<file path="config.mk">
export PLATFORM = asap7
export DESIGN_NAME = uart_rx
export DESIGN_NICKNAME = d
export VERILOG_FILES = /design/src/rtl/uart_pkg.sv /design/src/rtl/uart_rx_sampler.sv /design/src/rtl/uart_rx.sv
export SDC_FILE = /design/constraint.sdc
export NUM_CORES = 1
export LEC_CHECK = 0
export ABC_AREA = 1
export BUFFER_PORTS_ARGS = -buffer_cell BUFx2_ASAP7_75t_R
export CORE_UTILIZATION = 35
export CORNER = TC
export CTS_CLUSTER_SIZE = 28
export DETAILED_ROUTE_END_ITERATION = 16
export GPL_TIMING_DRIVEN = 0
export HOLD_SLACK_MARGIN = 6.0
export PLACE_DENSITY = 0.57
export SLEW_MARGIN = 20
export SYNTH_ARGS = -nofsm -noshare
export SYNTH_HDL_FRONTEND = slang
export SYNTH_SLANG_ARGS = --single-unit
</file>
<file path="constraint.sdc">
# times in ps, capacitances in fF
create_clock -name clk -period 765 [get_ports clk]
set_input_delay 191.25 -clock clk [delete_from_list [all_inputs] [get_ports clk]]
set_output_delay 191.25 -clock clk [all_outputs]
set_load 10 [all_outputs]
</file>
<file path="src/rtl/uart_pkg.sv">
// Shared types and constants for the UART receive path.
package uart_pkg;

    localparam int DATA_WIDTH = 8;

    localparam logic PAR_EVEN = 1'b0;
    localparam logic PAR_ODD  = 1'b1;

    typedef enum logic [2:0] {
        IDLE,
        START,
        DATA,
        PARITY,
        STOP
    } rx_state_t;

    // Value the parity bit must carry for the given data byte and parity mode.
    function automatic logic expected_parity(input logic [DATA_WIDTH-1:0] bits,
                                             input logic                  par_type);
        logic par;
        case (par_type)
            PAR_EVEN: par = ^bits;
            PAR_ODD:  par = ~(^bits);
            default:  par = ^bits;
        endcase
        return par;
    endfunction

endpackage

</file>
<file path="src/rtl/uart_rx_sampler.sv">
// Per-bit edge counter with a three-tap majority vote around the bit centre.
module uart_rx_sampler #(
    parameter int PRESC_WIDTH = 8
) (
    input  logic                   clk,
    input  logic                   rst,
    input  logic                   data,
    input  logic                   start,
    input  logic                   run,
    input  logic [PRESC_WIDTH-1:0] prescale,
    output logic                   sampled_bit,
    output logic                   bit_done
);

    logic [PRESC_WIDTH-1:0] edge_cnt_reg;
    logic [PRESC_WIDTH-1:0] edge_cnt_next;
    logic [PRESC_WIDTH-1:0] half;
    logic [2:0]             tap_hit;
    logic [2:0]             samples_reg;
    logic [2:0]             votes;

    assign half = prescale >> 1;

    // Taps sit at half-1, half and half+1 within the bit.
    genvar gi;
    generate
        for (gi = 0; gi < 3; gi++) begin : g_tap
            assign tap_hit[gi] = run &&
                (edge_cnt_reg == half + PRESC_WIDTH'(gi) - PRESC_WIDTH'(1));
        end
    endgenerate

    assign bit_done = run && (edge_cnt_reg == prescale - PRESC_WIDTH'(1));

    // The detecting IDLE cycle is count 0 of the start bit, so START begins at 1.
    always_comb begin
        edge_cnt_next = '0;
        if (start) begin
            edge_cnt_next = PRESC_WIDTH'(1);
        end else if (run) begin
            edge_cnt_next = bit_done ? '0 : edge_cnt_reg + PRESC_WIDTH'(1);
        end
    end

    always_ff @(posedge clk or negedge rst) begin
        if (!rst) begin
            edge_cnt_reg <= '0;
            samples_reg  <= '0;
        end else begin
            edge_cnt_reg <= edge_cnt_next;
            for (int i = 0; i < 3; i++) begin
                if (tap_hit[i]) begin
                    samples_reg[i] <= data;
                end
            end
        end
    end

    // At the smallest prescale the last tap coincides with bit_done, so use the live line.
    assign votes       = {tap_hit[2] ? data : samples_reg[2], samples_reg[1:0]};
    assign sampled_bit = (votes[0] & votes[1]) | (votes[0] & votes[2]) | (votes[1] & votes[2]);

endmodule

</file>
<file path="src/rtl/uart_rx.sv">
// UART receiver: start detect, 8 data bits LSB first, optional parity, one stop bit.
module uart_rx #(
    parameter int DATA_WIDTH  = 8,
    parameter int PRESC_WIDTH = 8
) (
    input  logic                   clk,
    input  logic                   rst,
    input  logic                   data,
    input  logic                   par_enable,
    input  logic                   par_type,
    input  logic [PRESC_WIDTH-1:0] prescale,
    output logic [DATA_WIDTH-1:0]  data_out,
    output logic                   data_valid
);

    import uart_pkg::*;

    localparam int BIT_CNT_W = $clog2(DATA_WIDTH);

    rx_state_t               state_reg;
    rx_state_t               state_next;
    logic                    par_en_reg;
    logic                    par_type_reg;
    logic [PRESC_WIDTH-1:0]  presc_reg;
    logic [BIT_CNT_W-1:0]    bit_cnt_reg;
    logic [DATA_WIDTH-1:0]   shift_reg;
    logic                    par_err_reg;
    logic [DATA_WIDTH-1:0]   data_out_reg;
    logic                    data_valid_reg;

    logic                    start_det;
    logic                    run;
    logic                    sampled_bit;
    logic                    bit_done;
    logic                    frame_ok;

    assign start_det = (state_reg == IDLE) && !data;
    assign run       = (state_reg != IDLE);

    uart_rx_sampler #(
        .PRESC_WIDTH (PRESC_WIDTH)
    ) u_sampler (
        .clk         (clk),
        .rst         (rst),
        .data        (data),
        .start       (start_det),
        .run         (run),
        .prescale    (presc_reg),
        .sampled_bit (sampled_bit),
        .bit_done    (bit_done)
    );

    always_comb begin
        state_next = state_reg;
        frame_ok   = 1'b0;
        case (state_reg)
            IDLE: begin
                if (!data) begin
                    state_next = START;
                end
            end
            START: begin
                // A start bit that votes high was a glitch.
                if (bit_done) begin
                    state_next = sampled_bit ? IDLE : DATA;
                end
            end
            DATA: begin
                if (bit_done && (bit_cnt_reg == BIT_CNT_W'(DATA_WIDTH - 1))) begin
                    state_next = par_en_reg ? PARITY : STOP;
                end
            end
            PARITY: begin
                if (bit_done) begin
                    state_next = STOP;
                end
            end
            STOP: begin
                if (bit_done) begin
                    state_next = IDLE;
                    frame_ok   = sampled_bit && !par_err_reg;
                end
            end
            default: begin
                state_next = IDLE;
            end
        endcase
    end

    always_ff @(posedge clk or negedge rst) begin
        if (!rst) begin
            state_reg      <= IDLE;
            par_en_reg     <= 1'b0;
            par_type_reg   <= 1'b0;
            presc_reg      <= '0;
            bit_cnt_reg    <= '0;
            shift_reg      <= '0;
            par_err_reg    <= 1'b0;
            data_out_reg   <= '0;
            data_valid_reg <= 1'b0;
        end else begin
            state_reg      <= state_next;
            data_valid_reg <= 1'b0;

            // Configuration is frozen for the whole frame.
            if (start_det) begin
                par_en_reg   <= par_enable;
                par_type_reg <= par_type;
                presc_reg    <= prescale;
                bit_cnt_reg  <= '0;
                par_err_reg  <= 1'b0;
            end

            if (bit_done) begin
                case (state_reg)
                    DATA: begin
                        shift_reg   <= {sampled_bit, shift_reg[DATA_WIDTH-1:1]};
                        bit_cnt_reg <= bit_cnt_reg + BIT_CNT_W'(1);
                    end
                    PARITY: begin
                        par_err_reg <= (sampled_bit != expected_parity(shift_reg, par_type_reg));
                    end
                    default: begin
                    end
                endcase
            end

            if (frame_ok) begin
                data_out_reg   <= shift_reg;
                data_valid_reg <= 1'b1;
            end
        end
    end

    assign data_out   = data_out_reg;
    assign data_valid = data_valid_reg;

endmodule

</file>
==> results <==
- The final count of pins violating max slew is 0.
- The sum of net half-perimeters after detailed placement is 586 µm.
- The number of instances on the worst hold path is 1.
- The count of standard-cell rows is 41.
- Leaving out fill and tap cells, the most frequent cell in the layout is INVx1_ASAP7_75t_R.
- The category of the critical setup timing path is reg -> reg.
- The quantity of hold-fixing buffers added after cts is 0.
- The number of buffers inserted during clock tree synthesis is 5.
- Buffers placed on the I/O ports in this run total 21.
- The number of cells on the worst reg-to-reg path is 12.
- The most numerous cell type found on the critical path is NAND2x1_ASAP7_75t_R.
- Traced cell by cell, the critical path runs through XOR2x2 -> XNOR2x2 -> NAND2x1 -> NOR3x1 -> NAND3x1 -> NAND2x1 -> AOI21x1 -> INVx1 -> NOR2x2 -> BUFx12f -> NAND2x2 -> OAI21x1.
- For this block, the initial DRC count from the detailed router was 67.
- Summing the areas of all xor and xnor instances in the mapped netlist gives 10.9% of the synthesized area.
- The total track usage is 5.59%.
- The number of DRC violations after detailed routing is 0.
- In the global route stage, M3 resource usage came out at 11.0%.
- For this design the static power due to leakage is 36.2 nW.
- The worst-case IR drop observed on VDD is 4.36 mV.
- The global-route wire length before repair is 1280 µm.
- The number of vias after detailed routing is 2831.
- Summing the sequential cell areas from Yosys gives 38.3% of the chip area.
- At the pin with the least slew margin, the transition time is 215 ps.
- After the last flow step, the layout net total stands at 416.
- The synthesized netlist devotes 0% of its cell area to adder and majority cells.
- The maximum level of the CTS H-tree is 2.
- In this run the most critical hold path is launched from data_out[6].
- Averaged over all synthesized cells, the footprint is 0.135 µm².
- The core outline area is 124 µm².
- The vertical die dimension is 13.3 µm.
- The total wire length after detailed routing is 758 µm.
- The area of the mapped netlist is 44.6 µm².
- The worst register-to-register path has a setup slack of 350 ps.
- The starting utilization of the core area is 35.8%.
- The aggregate global routing overflow is 0.
- After routing, the total negative slack on setup checks comes to 0 ps.
- The flow ran to the end, and the final reports show no timing, DRC or antenna violations.
- For the worst setup path, the data required time is 807 ps.
- Summing all placed instances gives a cell area of 50.4 µm².
- From left edge to right edge, the die measures 13.3 µm.
- The path class of the lowest-slack min-delay path is reg -> reg.
- Dividing the final minimum period by the clock period gives 54.3%.
- The maximum number of pins on one net before global-route repair is 46.
- The number of top-level pins is 22.
- The simple-gate portion of the synthesized area is 23.1%.
- TritonCTS built the clock tree.
- Dividing the detail-routed via count by the number of cells gives 5.83.
- The buffers inserted during post-CTS setup optimization is 0.
- The dominant combinational cell family by area after synthesis is simple AND/OR/NAND/NOR gates.
- In the layout the commonest cells are INVx1_ASAP7_75t_R, DFFASRHQNx1_ASAP7_75t_R, TIEHIx1_ASAP7_75t_R.
- Cells with a size suffix above 1 make up 23.3% of the layout.
- The number of global-route vias before repair is 2694.
- Across the run, the number of max-cap violations was 0.
- Clock latency on the worst-skew pair, taken at its later pin, is 59 ps.
- The routing usage on M4 is 1.45%.
- The total number of clock tree sinks is 45.
- The category of the worst setup path launch point is a flip-flop.
- The final-report hold violation count is 0.
- The total power density per cell area is 6750 mW/mm².
- For this run, the top clock speed supported by timing is 2410 MHz.
- Setup violations remaining at the end of the flow were counted as 0.
- Synthesis inferred 45 register bits.
- Timing analysis after detailed placement gives a worst setup slack of 301 ps.
- For this design, the slowest cell found on the critical path is DFFASRHQNx1_ASAP7_75t_R.
- The floorplan step defined a die boundary enclosing 176 µm².
- The startpoint of the most critical setup path is presc_reg[3].
- Setup repair after global routing left no endpoint under its margin.
- The number of gates resized after cts is 0.
- The post-detailed-route wirelength per cell is 1.56 µm.
- The longest clock path from root to sink contains 2 buffers.
- The minimum clock period after layout is 415 ps.
- STA classifies the critical path endpoint as a flip-flop.
- The setup slack after layout is 350 ps.
- The count of warnings emitted by yosys is 1.
- The highest cell delay on the worst timing path is 89 ps.
- The endpoint of the lowest-slack register-to-register path is data_out[6].
- After synthesis, the netlist uses 31 different library cells.
- The count of inserted antenna diode cells is 0.
- After global routing, the most crowded layer is M2.
- The startpoint of the worst-slack reg-to-reg timing path is presc_reg[3].
- The residual antenna-violating net count after detailed routing is 0.
- Together, buffers and inverters on the worst path number 2.
- For this run, the detailed router's first-pass iteration total came to 3.
- The complex-gate fraction of the synthesized area is 18.7%.
- The post-synthesis cell count is 331.
- The kind of cell with the highest combined delay along the critical path is simple AND/OR/NAND/NOR gates.
- For this run, global-route usage on M2 was measured as 13.1%.
- The buffer cell driving the clock tree root is BUFx4_ASAP7_75t_R.
- The worst clock skew is 4.13 ps.
- The final weighted congestion of routability-driven global placement is 0.516.
- After clock tree synthesis, the clock-pin slew on the worst setup and hold paths is 29 ps.
- The data arrival at the endpoint of the critical path is 457 ps.
- The final design area excluding fillers is 51.5 µm².
- The path with the worst hold slack has its endpoint at data_out[6].
- The remaining max-slew budget at the tightest pin is 32.9%.
- Compared with the post-synthesis result, the final layout area differs by 15.6%.
- Along the worst path, the maximum fanout reaches 10.
-- cells by family (layout without fill, tap and decap cells) --
family          count (synthesis)  after routing
simple gates                  104            104
xor+xnor                       30             30
flops                          45             45
other cells                     1             45
buf+inv                        72            101
compound gates                 79             79
-- layout make-up --
class,count,area (µm²)
Buffer,10,1.28
Clock buffer,6,0.685
Clock inverter,2,0.423
Fill cell,623,72.8
Inverter,62,2.71
Multi-Input combinational cell,213,23.5
Sequential cell,45,17.1
Tap cell,82,2.39
Tie cell,45,1.97
Timing Repair Buffer,21,1.53
-- metrics by stage --
step           util, %  hold WS [ps]  power [W]  cells
2_1_floorplan        -          54.7   0.000285    375
3_3_place_gp      40.5          56.0   0.000306    478
3_5_place_dp      40.5          56.9   0.000307    478
4_1_cts           41.4          55.6   0.000351    486
5_1_grt           41.4          57.3   0.000366    486
6_report          41.4          54.9   0.000348    486
-- cell usage after synthesis (all sizes together) --
master     number  share of area, %
XOR2           25               9.1
NAND3           3               1.1
NAND2          27               6.1
AND4            3              0.69
AOI21           8               2.1
DFFASRHQN      45                38
NOR2           37               7.7
INV            62               6.1
AOI22           3              0.98
XNOR2           5               1.8
AND2            7               1.6
BUF            10               2.9
NOR3            2              0.72
OAI21          22               5.8
AND5            1              0.26
OR3             5              0.98
AND3           19               4.0
AOI221          1              0.46
OA21            6               1.4
AO21           34               6.7
TIEHI           1             0.098
OA211           5               1.3
-- power breakdown --
part | switching (W) | internal [W] | leakage, nW | total, W
Sequential | 0.0000140 | 0.0000708 | 6.81 | 0.0000848
Clock | 0.0000254 | 0.0000180 | 1.09 | 0.0000435
Combinational | 0.000121 | 0.0000983 | 28.3 | 0.000219
Total | 0.000160 | 0.000187 | 36.2 | 0.000348
-- worst max path at each step --
| stage | end | slack [ps] | cells after the start |
|---|---|---|---|
| detailed placement | data_out[6] | 301 | 10 |
| floorplan | data_out[6] | 369 | 9 |
| finish | data_out[6] | 350 | 12 |
| CTS | data_out[6] | 347 | 12 |
| global placement | data_out[6] | 304 | 10 |
| global route | data_out[6] | 330 | 12 |
-- worst reg2reg max path, delay by kind of cell, from the launching register on --
family / cells / stage delay (ps)
AND/OR/NAND/NOR: 6 / 128
flip-flops: 1 / 89
XOR/XNOR: 2 / 92
AO/OA/AOI/OAI: 2 / 32
buffers and inverters: 2 / 58
-- per-layer routing --
layer / wire length, µm / up-vias
M6: 0 / 0
M2: 316 / 1591
M1: - / 1141
M5: 26 / 0
M7: 0 / -
M4: 35 / 22
M3: 379 / 77
Power figures use the tool's default switching activity.
